===== config.mk =====
export PLATFORM = ihp-sg13g2
export DESIGN_NAME = sdhc_rsp_rx
export DESIGN_NICKNAME = d
export VERILOG_FILES = /design/src/rtl/sdhc_pkg.sv /design/src/rtl/sdhc_crc7.sv /design/src/rtl/sdhc_rsp_rx.sv
export SDC_FILE = /design/constraint.sdc
export NUM_CORES = 1
export LEC_CHECK = 0
export BUFFER_PORTS_ARGS = -buffer_cell sg13g2_buf_2
export CAP_MARGIN = 20
export CORE_UTILIZATION = 50
export CTS_CLUSTER_DIAMETER = 30
export DETAILED_ROUTE_END_ITERATION = 6
export GPL_TIMING_DRIVEN = 1
export PLACE_DENSITY = 0.78
export SLEW_MARGIN = 20
export SYNTH_ARGS = -nofsm -noshare
export SYNTH_HDL_FRONTEND = slang
export SYNTH_SLANG_ARGS = --single-unit

===== constraint.sdc =====
create_clock -name clk -period 2.2 [get_ports clk]
set_clock_uncertainty 0.05 [all_clocks]
set_input_delay 0.22 -clock clk [delete_from_list [all_inputs] [get_ports clk]]
set_output_delay 0.22 -clock clk [all_outputs]
set_load 0.005 [all_outputs]

===== src/rtl/sdhc_pkg.sv =====
// Shared definitions for the SD host command-response path.
// Holds the response receiver state encoding, frame lengths and the CRC7
// polynomial plus a single-step CRC7 helper used by sdhc_crc7.
package sdhc_pkg;

    // Response receiver states
    typedef enum logic [1:0] {
        RSP_IDLE       = 2'd0,
        RSP_WAIT_START = 2'd1,
        RSP_RECV       = 2'd2,
        RSP_DONE       = 2'd3
    } rsp_state_t;

    // Frame lengths including start and end bits
    localparam int RSP_SHORT_BITS = 48;
    localparam int RSP_LONG_BITS  = 136;

    // x^7 + x^3 + 1, implicit x^7 term
    localparam logic [6:0] CRC7_POLY = 7'h09;

    // One serial CRC7 step, data fed MSB first
    function automatic logic [6:0] crc7_step(input logic [6:0] crc, input logic din);
        logic fb;
        fb = din ^ crc[6];
        return {crc[5:0], 1'b0} ^ (fb ? CRC7_POLY : 7'h00);
    endfunction

endpackage


===== src/rtl/sdhc_crc7.sv =====
// Serial CRC7 generator/checker shared by the command transmitter and the
// response receiver. clr has priority over en; register starts at zero.
module sdhc_crc7
    import sdhc_pkg::*;
(
    input  logic       clk,
    input  logic       rst_n,
    input  logic       clr,
    input  logic       en,
    input  logic       din,
    output logic [6:0] crc
);

    logic [6:0] crc_q;

    // CRC shift register: clear on request, otherwise absorb one bit per enable
    always_ff @(posedge clk or negedge rst_n) begin
        if (!rst_n) begin
            crc_q <= 7'h00;
        end else if (clr) begin
            crc_q <= 7'h00;
        end else if (en) begin
            crc_q <= crc7_step(crc_q, din);
        end
    end

    assign crc = crc_q;

endmodule


===== src/rtl/sdhc_rsp_rx.sv =====
// SD command-line response receiver.
// Armed by the command transmitter, it hunts for the start bit, shifts in a
// 48-bit (R1/R3/R6/R7) or 136-bit (R2) response on sd_clk_rise strobes,
// checks CRC7 and framing, and emits a one-cycle rsp_valid pulse.
// Optional feature: define SDHC_RSP_TIMEOUT_EN to build the NCR timeout
// counter (TIMEOUT_CLKS strobes); otherwise WAIT_START waits until abort and
// rsp_timeout is tied low.
module sdhc_rsp_rx
    import sdhc_pkg::*;
#(
    parameter int DATAW        = 32,
    parameter int TIMEOUT_CLKS = 64
) (
    input  logic         clk,
    input  logic         rst_n,
    input  logic         sd_clk_rise,
    input  logic         sd_cmd_in,
    input  logic         arm,
    input  logic         long_rsp,
    input  logic         crc_skip,
    input  logic         abort,
    output logic         busy,
    output logic         rsp_valid,
    output logic [5:0]   rsp_index,
    output logic [127:0] rsp_data,
    output logic         rsp_crc_err,
    output logic         rsp_frame_err,
    output logic         rsp_timeout
);

    // Short responses keep only the argument field in the low DATAW bits
    localparam logic [127:0] ARG_MASK = (128'd1 << DATAW) - 128'd1;

    rsp_state_t   state_q, state_d;
    logic         long_q, long_d;
    logic         skip_q, skip_d;
    logic [7:0]   cnt_q, cnt_d;
    logic [5:0]   index_q, index_d;
    logic [127:0] data_q, data_d;
    logic [6:0]   rxcrc_q, rxcrc_d;
    logic         trans_err_q, trans_err_d;
    logic         crc_err_q, crc_err_d;
    logic         frame_err_q, frame_err_d;

    logic         crc_clr;
    logic         crc_en;
    logic [6:0]   crc_calc;
    logic [7:0]   bit_n;
    logic [7:0]   last_bit;
    logic         in_index;
    logic         in_payload;
    logic         in_crc_field;
    logic         in_crc_cover;

`ifdef SDHC_RSP_TIMEOUT_EN
    localparam int TMO_W = $clog2(TIMEOUT_CLKS + 1);
    logic [TMO_W-1:0] tmo_q, tmo_d;
    logic [TMO_W-1:0] tmo_next;
    logic             timeout_q, timeout_d;
`endif

    sdhc_crc7 u_crc7 (
        .clk   (clk),
        .rst_n (rst_n),
        .clr   (crc_clr),
        .en    (crc_en),
        .din   (sd_cmd_in),
        .crc   (crc_calc)
    );

    // Field decode for the bit about to be sampled (bit_n = position 1..last)
    always_comb begin
        bit_n    = cnt_q + 8'd1;
        last_bit = long_q ? 8'(RSP_LONG_BITS) : 8'(RSP_SHORT_BITS);
        in_index = (bit_n >= 8'd3) && (bit_n <= 8'd8);
        if (long_q) begin
            in_payload   = (bit_n >= 8'd9)   && (bit_n <= 8'd135);
            in_crc_field = (bit_n >= 8'd129) && (bit_n <= 8'd135);
            in_crc_cover = (bit_n >= 8'd9)   && (bit_n <= 8'd128);
        end else begin
            in_payload   = (bit_n >= 8'd9)   && (bit_n <= 8'd40);
            in_crc_field = (bit_n >= 8'd41)  && (bit_n <= 8'd47);
            in_crc_cover = (bit_n <= 8'd40);
        end
    end

`ifdef SDHC_RSP_TIMEOUT_EN
    // Saturating strobe count while waiting for the start bit
    always_comb begin
        tmo_next = (tmo_q == '1) ? tmo_q : tmo_q + 1'b1;
    end
`endif

    // Next-state and datapath updates; abort overrides everything else
    always_comb begin
        state_d     = state_q;
        long_d      = long_q;
        skip_d      = skip_q;
        cnt_d       = cnt_q;
        index_d     = index_q;
        data_d      = data_q;
        rxcrc_d     = rxcrc_q;
        trans_err_d = trans_err_q;
        crc_err_d   = crc_err_q;
        frame_err_d = frame_err_q;
        crc_clr     = 1'b0;
        crc_en      = 1'b0;
`ifdef SDHC_RSP_TIMEOUT_EN
        tmo_d       = tmo_q;
        timeout_d   = timeout_q;
`endif

        if (abort) begin
            state_d = RSP_IDLE;
        end else begin
            case (state_q)
                RSP_IDLE, RSP_DONE: begin
                    state_d = RSP_IDLE;
                    if (arm) begin
                        state_d     = RSP_WAIT_START;
                        long_d      = long_rsp;
                        skip_d      = crc_skip;
                        cnt_d       = 8'd0;
                        index_d     = 6'd0;
                        data_d      = 128'd0;
                        rxcrc_d     = 7'd0;
                        trans_err_d = 1'b0;
                        crc_err_d   = 1'b0;
                        frame_err_d = 1'b0;
                        crc_clr     = 1'b1;
`ifdef SDHC_RSP_TIMEOUT_EN
                        tmo_d       = '0;
                        timeout_d   = 1'b0;
`endif
                    end
                end

                RSP_WAIT_START: begin
                    if (sd_clk_rise) begin
                        if (!sd_cmd_in) begin
                            // Start bit is bit 1; it is only CRC-covered for short frames
                            state_d = RSP_RECV;
                            cnt_d   = 8'd1;
                            crc_en  = !long_q;
                        end else begin
`ifdef SDHC_RSP_TIMEOUT_EN
                            tmo_d = tmo_next;
                            if (32'(tmo_next) >= TIMEOUT_CLKS) begin
                                state_d   = RSP_DONE;
                                timeout_d = 1'b1;
                            end
`endif
                        end
                    end
                end

                RSP_RECV: begin
                    if (sd_clk_rise) begin
                        cnt_d  = bit_n;
                        crc_en = in_crc_cover;
                        if (bit_n == 8'd2) begin
                            trans_err_d = sd_cmd_in;
                        end
                        if (in_index) begin
                            index_d = {index_q[4:0], sd_cmd_in};
                        end
                        if (in_payload) begin
                            data_d = {data_q[126:0], sd_cmd_in};
                        end
                        if (in_crc_field) begin
                            rxcrc_d = {rxcrc_q[5:0], sd_cmd_in};
                        end
                        if (bit_n == last_bit) begin
                            state_d     = RSP_DONE;
                            frame_err_d = trans_err_q | ~sd_cmd_in;
                            crc_err_d   = skip_q ? 1'b0 : (crc_calc != rxcrc_q);
                            // Long payload lands in [127:1]; short keeps the argument only
                            data_d      = long_q ? {data_q[126:0], 1'b0} : (data_q & ARG_MASK);
                        end
                    end
                end

                default: begin
                    state_d = RSP_IDLE;
                end
            endcase
        end
    end

    // State and datapath registers
    always_ff @(posedge clk or negedge rst_n) begin
        if (!rst_n) begin
            state_q     <= RSP_IDLE;
            long_q      <= 1'b0;
            skip_q      <= 1'b0;
            cnt_q       <= 8'd0;
            index_q     <= 6'd0;
            data_q      <= 128'd0;
            rxcrc_q     <= 7'd0;
            trans_err_q <= 1'b0;
            crc_err_q   <= 1'b0;
            frame_err_q <= 1'b0;
        end else begin
            state_q     <= state_d;
            long_q      <= long_d;
            skip_q      <= skip_d;
            cnt_q       <= cnt_d;
            index_q     <= index_d;
            data_q      <= data_d;
            rxcrc_q     <= rxcrc_d;
            trans_err_q <= trans_err_d;
            crc_err_q   <= crc_err_d;
            frame_err_q <= frame_err_d;
        end
    end

`ifdef SDHC_RSP_TIMEOUT_EN
    // NCR timeout counter and flag
    always_ff @(posedge clk or negedge rst_n) begin
        if (!rst_n) begin
            tmo_q     <= '0;
            timeout_q <= 1'b0;
        end else begin
            tmo_q     <= tmo_d;
            timeout_q <= timeout_d;
        end
    end

    assign rsp_timeout = timeout_q;
`else
    assign rsp_timeout = 1'b0;
`endif

    assign busy          = (state_q == RSP_WAIT_START) || (state_q == RSP_RECV);
    assign rsp_valid     = (state_q == RSP_DONE);
    assign rsp_index     = index_q;
    assign rsp_data      = data_q;
    assign rsp_crc_err   = crc_err_q;
    assign rsp_frame_err = frame_err_q;

endmodule


==> impl_metrics.toml, run 1 <==
[die]
die_y_microns = 206
start_util = 0.515
placementRows = 44
die_w_microns = 206
num_tap_cells = 0
dieArea_sq_mm = 0.0424
fp.coreArea_sq_mm = 0.0283
pin_count = 147

[synth]
synth_comb_area_leader = "compound AO/OA/AOI/OAI gates"
synth_cells = 808
synth_nets = 816
synth.area.top_cells = "dfrbpq_1, a21o_1, nor3_1, o21ai_1, inv_1"
synth.largest_area_cell = "dfrbpq_1"
synth.distinct_cells = 35
synth-seq-area-share = 0.547
avgSynthCellArea_sq_um = 18.1
synth_xor_area_frac = 0.00895
ys_ff_latch = 163
synthSimpleGateAreaFrac = 0.117
netlist_area_sq_mm = 0.0146
yosysWarnings = 1
synth_flop_cell = "dfrbpq_1"
synthMuxAreaShare = 0.0211
synth_compound_area_frac = 0.190
synth.top_cell.area_share = 0.547

[global_routing]
grt.total_usage = 0.0901
overflow = 0
antenna_found_initial = 0
grt_max_degree = 17
grt_pass1_vias = 6709
grt_pass1_wl_mm = 45.0

[critical_path]
worstPathRequired_ns = 2.40
critPathSlowestCell = "a221oi_1"
cp_num_buf_inv = 4
crit_path_end_kind = "flip-flop"
critical_path_class = "flip-flop to flip-flop"
cp-start-kind = "flip-flop"
arrival_ns = 2.10
critPathTopFamily = "compound AO/OA/AOI/OAI gates"
cpPeakStageDelay_ns = 0.24
crit_chain = "buf_1 -> nand3b_1 -> mux2_1 -> a21o_1 -> a21o_2 -> a221oi_1 -> buf_8 -> buf_1 -> buf_1 -> a21o_1"
cpMostUsedCell = "buf_1"
crit_fanout = 8

[sta]
fmax_ghz = 0.524
fin_crit_ns = 1.91
tns_ns = 0
min_period_over_period = 0.868
maxSlewViolCount = 0
finalSetupViolCount = 0
rsz0062_at_grt = "false"
drv_fanout = 1
worst_slew_margin_rel = 0.792
hold_violations = 0
worst_pin_slew_ns = 0.522
setup_ws_ns = 0.291

[drt]
vias = 6548
drtPass1Iterations = 4
wl_mm = 28.6
drt_iter0_drc = 336
avgRoutedWirePerCell_microns = 26.8
routed_via_density = 6.13
ant_nets = 0
drc_errors = 0

[clocking]
root_buffer = "buf_8"
path_clk_slew_ns = 0.03
cts_buffers = 49
clock_latency_ns = 0.37
cts.sink_count = 163
cts_tree = "built"
post_cts_resize_count = 0
clk_path_buf_depth = 3
postCtsSetupRepairBufs = 0
ctsHoldBuffers = 3
htreeDepth = 5

[power_and_ir_drop]
p_sw_frac = 0.161
pwr-share-comb = 0.046
intPower_w = 0.00636
leakagePower_nw = 802
ir_drop_mv = 4.01
p_sw_w = 0.00122
powerDensity_mw_per_mm2 = 436
power_frac_seq = 0.541
p_clk_frac = 0.413

[outcome]
failed_checks = "max-fanout violations"
status = "complete, but fails checks"

[placed_design]
dpl.hpwl_mm = 21.5
dp_cells = 1013
pre_cts_slack_ns = 0.315
io_buffer_count = 145
gp_congestion = 0.515

[layout]
antennaDiodeCount = 0
most-common-layout-cells = "dfrbpq_1, buf_2, buf_1"
finalNonFillerCells = 1068
layout_commonest_cell = "dfrbpq_1"
final_nets = 1075
area_growth_pct = 19.2
drive_gt1_frac = 0.192

[flow_run]
maxCapViolations = 0

[min_path]
min_path_type = "input port to flip-flop"
[cell type report]
| class | instances | area [sq um] |
|---|---|---|
| fill | 1430 | 10900 |
| sequential | 163 | 7990 |
| multi-input combinational | 462 | 4920 |
| timing repair buffer | 286 | 2410 |
| clock buffer | 49 | 1500 |
| inverter | 104 | 566 |
| clock inverter | 3 | 16.3 |
| tie | 1 | 7.26 |
[through the flow]
step                      utilization  cell area (sq um)  power [W]  hold WS (ns)
after floorplan                     -              14600    0.00437         0.215
after global placement          0.559              15800    0.00447         0.226
after detailed placement        0.559              15800    0.00448         0.240
after CTS                       0.614              17400    0.00761        0.0872
after global routing            0.614              17400    0.00777        0.0873
final                           0.614              17400    0.00758         0.107
[synth_stat cells, types with 5 or more instances]
master    count
dfrbpq_1    163
xor2_1        5
buf_2        28
mux2_1       17
a21o_1      131
nand3_1       7
nand2_1      21
buf_8        15
and2_1       14
nor2b_1       7
nor3_1      100
a21oi_1      38
inv_1       104
nand2b_1     12
buf_16        6
buf_1        25
a221oi_1      5
o21ai_1      69
nor2_1        9
[power by group through the flow]
stage / Sequential, W / Combinational [W] / Clock (W)
detailed placement: 0.00414 / 0.000340 / 0
floorplan: 0.00412 / 0.000250 / 0
finish: 0.00411 / 0.000347 / 0.00313
global route: 0.00411 / 0.000381 / 0.00328
CTS: 0.00410 / 0.000346 / 0.00316
global placement: 0.00414 / 0.000337 / 0
[kinds of logic (layout without fill, tap and decap cells)]
family / Yosys count / after routing
XOR/XNOR: 9 / 9
AO/OA/AOI/OAI: 248 / 248
other: 1 / 1
AND/OR/NAND/NOR: 188 / 188
buffers and inverters: 182 / 442
flip-flops: 163 / 163
multiplexers: 17 / 17
[layer usage]
metal	routed length, microns	part of all wire	up-vias	GRT usage
Metal1	-	-	3369	-
Metal2	15300	0.54	3037	0.228
Metal3	12600	0.44	140	0.140
Metal4	723	0.025	2	0.00210
Metal5	4	0.00014	-	0
[registers in the layout (all words and copies together) (netlist names)]
signal	flops
trans_err_q	1
rsp_crc_err	1
skip_q	1
long_q	1
rsp_index	6
rxcrc_q	7
cnt_q	8
u_crc7.crc	7
rsp_data	128
state_q	2
rsp_frame_err	1
[worst min-delay path, stage by stage]
cell and delay (ns):
buf_2 0.09, nand2b_1 0.07, nand3_1 0.05, o21ai_1 0.05
[path summary, 6_finish.rpt]
check | endpoint | from | slack [ns] | depth (start not counted)
worst min-delay path | rsp_frame_err | sd_cmd_in | 0.11 | 4
min in group asynchronous | rsp_data[127] | rst_n | 0.16 | 2
worst max register to register | rsp_data[16] | cnt_q[6] | 0.29 | 10
worst min register to register | trans_err_q | trans_err_q | 0.25 | 2
worst max-delay path | rsp_data[16] | cnt_q[6] | 0.29 | 10
max in group asynchronous | rsp_data[46] | rst_n | 1.34 | 4
No activity file was read; power rests on OpenSTA's default activity.
==> run 2, diff against run 1 <==
Settings changed: ABC_AREA from default to 1, PLACE_DENSITY 0.78 to 0.77.
==> impl_metrics.toml, run 2 <==
[outcome]
status = "complete, but fails checks"
failed_checks = "max-fanout violations"

[sta]
tns_ns = 0
min_period_over_period = 0.938
worst_pin_slew_ns = 0.339
maxSlewViolCount = 0
worst_slew_margin_rel = 0.865
finalSetupViolCount = 0
hold_violations = 0
drv_fanout = 1
fin_crit_ns = 2.06
fmax_ghz = 0.485

[clocking]
root_buffer = "buf_8"
clk_path_buf_depth = 3
path_clk_slew_ns = 0.03
htreeDepth = 5
cts.sink_count = 163
cts_buffers = 49
cts_tree = "built"
clock_latency_ns = 0.37

[synth]
synth_cells = 1106
ys_ff_latch = 163
synth_flop_cell = "dfrbpq_1"
avgSynthCellArea_sq_um = 14.4
synth.top_cell.area_share = 0.501
synth.area.top_cells = "dfrbpq_1, nand2_1, nand3_1, nor3_1, inv_1"
synth_nets = 1114
synth.largest_area_cell = "dfrbpq_1"
netlist_area_sq_mm = 0.0159
synth_common_cells = "nand2_1, dfrbpq_1, inv_1"
synth-seq-area-share = 0.501
synth.distinct_cells = 29
synth.most_common_cell = "nand2_1"
yosysWarnings = 1

[critical_path]
rr_worst_depth = 16
crit_path_end_kind = "flip-flop"
worstPathRequired_ns = 2.40
rrSetupSlack_ns = 0.14
arrival_ns = 2.26
r2r-start = "cnt_q[0]"
reg2reg_to = "rsp_data[4]"
critical_path_class = "flip-flop to flip-flop"
cp-start-kind = "flip-flop"
crit_fanout = 8

[layout]
fin_area_sq_mm = 0.0191
most-common-layout-cells = "nand2_1, dfrbpq_1, buf_2"
largest_reg_flops = 128
final.fill_count = 1633
antennaDiodeCount = 0
area_growth_pct = 19.5
layout_commonest_cell = "nand2_1"
drive_gt1_frac = 0.204
final_nets = 1384
finalNonFillerCells = 1377

[global_routing]
grt_pass1_vias = 7836
grt.total_usage = 0.0930
grt_pass1_wl_mm = 50.4
overflow = 0
grt_max_degree = 17
antenna_found_initial = 0

[drt]
wl_mm = 32.0
ant_nets = 0
drc_errors = 0
avgRoutedWirePerCell_microns = 23.2
routed_via_density = 5.71
vias = 7864
drt_iter0_drc = 438
drtPass1Iterations = 4

[power_and_ir_drop]
ir_drop_mv = 10.9
powerDensity_mw_per_mm2 = 471
power.total_w = 0.00898
leakagePower_nw = 851

[placed_design]
placed_area_sq_mm = 0.0175
io_buffer_count = 145
dpl.hpwl_mm = 24.3
dp_cells = 1319
gp_congestion = 0.519

[die]
placementRows = 46
num_tap_cells = 0
fp.coreArea_sq_mm = 0.0310
die_y_microns = 214
start_util = 0.515
die_w_microns = 214
dieArea_sq_mm = 0.0456
pin_count = 147

[min_path]
holdPathEnd = "state_q[1]"
min_path_type = "input port to flip-flop"
worstHoldStart = "abort"
hold_depth = 4

[flow_run]
maxCapViolations = 0
==> run 2: worst max-delay path by stage <==
stage | from | endpoint | slack, ns | cells past startpoint
final | cnt_q[0] | rsp_data[4] | 0.14 | 16
after global routing | cnt_q[0] | rsp_data[75] | -0.04 | 14
after CTS | cnt_q[0] | rsp_data[64] | 0.0005 | 17
after detailed placement | cnt_q[0] | rsp_data[64] | 0.02 | 17
after global placement | cnt_q[0] | rsp_data[122] | 0.20 | 14
after floorplan | cnt_q[0] | rsp_data[34] | 0.57 | 17
==> run 2: critical path, cell delays in order, from the launching register on <==
cell      delay (ns)
dfrbpq_1        0.23
nand3_1         0.19
nor3_2          0.12
nand3_1         0.19
nand2_2         0.10
nand2_2         0.09
nor3_2          0.11
nand2_2         0.07
nand2_1         0.05
nand2_1         0.06
nand2_2         0.05
buf_4           0.12
buf_4           0.13
buf_2           0.10
buf_2           0.13
nand3_1         0.10
nand2_1         0.05
==> run 2: through the flow <==
stage                util  hold slack, ns  worst slack (ns)
floorplan               -           0.219             0.574
global placement    0.563           0.228             0.202
detailed placement  0.564           0.231            0.0203
CTS                 0.614          0.0198          0.000463
global route        0.615          0.0204           -0.0371
finish              0.615          0.0422             0.136
==> run 2: cell families (layout without fill, tap and decap cells) <==
| kind of cell | after synthesis | count (layout) | share of synthesized area |
|---|---|---|---|
| compound gates | 37 | 37 | 0.0217 |
| xor+xnor | 11 | 11 | 0.0100 |
| buf+inv | 239 | 510 | 0.120 |
| flops | 163 | 163 | 0.501 |
| other cells | 1 | 1 | 0.000455 |
| simple gates | 655 | 655 | 0.346 |
==> run 2: routing by layer <==
metal | share of wire | wire (microns) | GRT usage | vias up
Metal5 | 0 | 0 | 0 | -
Metal3 | 0.45 | 14300 | 0.149 | 172
Metal2 | 0.52 | 16700 | 0.231 | 3534
Metal1 | - | - | - | 4158
Metal4 | 0.031 | 982 | 0.00107 | 0
==> run 2: where the power goes <==
part | switching (W) | internal [W]
combinational | 0.00115 | 0.000487
clock | 0.000970 | 0.00216
sequential | 0.0000593 | 0.00415
total | 0.00218 | 0.00680
==> run 2: area by class of cell <==
cell class,instances,area (sq um),area share
Sequential cell,163,7990,0.419
Timing Repair Buffer,302,2660,0.139
Clock buffer,49,1500,0.0790
Clock inverter,3,16.3,0.000857
Multi-Input combinational cell,703,6020,0.316
Inverter,156,858,0.0450
Tie cell,1,7.26,0.000381
==> run 2: repair_timing <==
item                       4_1_cts  5_1_grt
pin swaps                        1        2
setup endpoints to repair        4      106
hold buffers                     2        0
setup buffers                    0        4
hold endpoints to repair         2        0
gates resized for setup          0        7
==> run 3, diff against run 2 <==
Settings changed: PLACE_DENSITY 0.77 to 0.8.
Clock period 2.2 ns to 1.79 ns, I/O delays scaled along.
==> impl_metrics.toml, run 3 (synthesis gave the netlist of run 2 again) <==
[outcome]
status = "complete, but fails checks"
failed_checks = "max-fanout violations, negative setup slack"

[drt]
wl_metal4_mm = 1.96
drt_iter0_drc = 528
vias = 8428
routed_via_density = 5.83
wl_metal2_mm = 18.9
wl_mm = 35.8
ant_nets = 0
avgRoutedWirePerCell_microns = 24.8
drc_errors = 0
wl_metal3_mm = 14.9
drtPass1Iterations = 7

[sta]
hold_violations = 0
fin_crit_ns = 1.94
hold_slack_ns = 0.0915
setup_ws_ns = -0.147
maxSlewViolCount = 0
tns_ns = -10.54
min_period_over_period = 1.08
rsz0062_at_grt = "true"
worst_slew_margin_rel = 0.851
fmax_ghz = 0.516
worst_pin_slew_ns = 0.373
drv_fanout = 1
finalSetupViolCount = 133

[power_and_ir_drop]
ir_drop_mv = 10.3
powerDensity_mw_per_mm2 = 588
power.total_w = 0.0127
leakagePower_nw = 779

[critical_path]
rr_worst_depth = 17
crit_fanout = 8
critical_path_class = "flip-flop to flip-flop"
crit_start = "cnt_q[0]"
worstPathRequired_ns = 1.99
rrSetupSlack_ns = -0.15
arrival_ns = 2.13
r2r-start = "cnt_q[0]"
crit_path_end_kind = "flip-flop"
reg2reg_to = "rsp_data[95]"
cp-start-kind = "flip-flop"

[global_routing]
grt_pass1_vias = 7966
overflow = 0
grt_max_degree = 17
antenna_found_initial = 0
grt.total_usage = 0.0961
grt_pass1_wl_mm = 52.1

[clocking]
root_buffer = "buf_8"
htreeDepth = 5
cts.sink_count = 163
clock_latency_ns = 0.37
cts_tree = "built"
path_clk_slew_ns = 0.03
clk_path_buf_depth = 3
cts_buffers = 49

[die]
pin_count = 147
die_y_microns = 214
dieArea_sq_mm = 0.0456
die_w_microns = 214
fp.coreArea_sq_mm = 0.0310
start_util = 0.515
num_tap_cells = 0
placementRows = 46

[layout]
most-common-layout-cells = "nand2_1, buf_2, dfrbpq_1"
area_growth_pct = 35.9
final_util = 0.699
drive_gt1_frac = 0.342
layout_commonest_cell = "nand2_1"
antennaDiodeCount = 0
final_nets = 1453
largest_reg_flops = 128

[placed_design]
io_buffer_count = 145
gp_congestion = 0.502
dpl.hpwl_mm = 24.7

[min_path]
min_path_type = "input port to flip-flop"
hold_depth = 5
worstHoldStart = "sd_cmd_in"
holdPathEnd = "rxcrc_q[0]"

[flow_run]
maxCapViolations = 0
==> run 3: changes by cell type in the layout (fill, tap and decap cells not counted), moves of 14 or more <==
cell / previous run / this run
buf_16: 16 / 41
nor3_1: 129 / 111
buf_1: 125 / 111
buf_8: 40 / 69
buf_2: 163 / 179
nand2_1: 289 / 188
nor3_2: 3 / 21
nand2_2: 46 / 147
==> run 3: cell type report <==
cell class,instances,area (sq um)
Fill cell,1342,9310
Sequential cell,163,7990
Clock inverter,3,16.3
Inverter,156,876
Multi-Input combinational cell,703,6550
Clock buffer,49,1500
Tie cell,1,7.26
Timing Repair Buffer,371,4710
==> run 3: report_power, final <==
part           internal, W  switching (W)
logic              0.00185        0.00182
registers          0.00511      0.0000684
clock network      0.00265        0.00123
total              0.00961        0.00312
==> run 3: what timing repair did <==
action	CTS	global route
gates resized for setup	27	269
endpoints found under the setup margin	122	153
pin swaps	16	51
hold endpoints to repair	5	0
hold buffers	4	0
setup buffers	32	22
==> run 3: metrics by stage <==
step / worst slack (ns) / instances / instance area [sq um]
after floorplan: 0.164 / 1106 / 15900
after global placement: -0.0315 / 1339 / 17800
after detailed placement: -0.111 / 1340 / 17800
after CTS: -0.0157 / 1428 / 19700
after global routing: -0.238 / 1446 / 21700
final: -0.147 / 1446 / 21700
==> run 3: how the worst max path moves through the flow <==
stage	cells after the start	endpoint
CTS	15	rsp_data[53]
finish	17	rsp_data[95]
global route	18	rsp_data[115]
global placement	17	rsp_data[83]
floorplan	17	rsp_data[34]
detailed placement	17	rsp_data[126]
==> run 3: worst max-delay path: stages, from the launching register on <==
cell	delay [ns]
dfrbpq_2	0.18
buf_2	0.09
nand2_2	0.06
nor2_2	0.12
nand4_1	0.18
buf_1	0.13
a21oi_1	0.08
nand3_1	0.10
nand2_1	0.06
nand2_2	0.07
nand2_2	0.05
nand2_2	0.06
nand2_2	0.07
buf_2	0.09
buf_8	0.09
buf_4	0.11
nand3_1	0.13
nand2_1	0.07
==> run 3: routing by layer <==
metal | vias to the layer above | share of wire | track usage
Metal1 | 4303 | - | -
Metal2 | 3783 | 0.53 | 0.242
Metal3 | 340 | 0.42 | 0.149
Metal4 | 2 | 0.055 | 0.00339
Metal5 | - | 0.00020 | 0
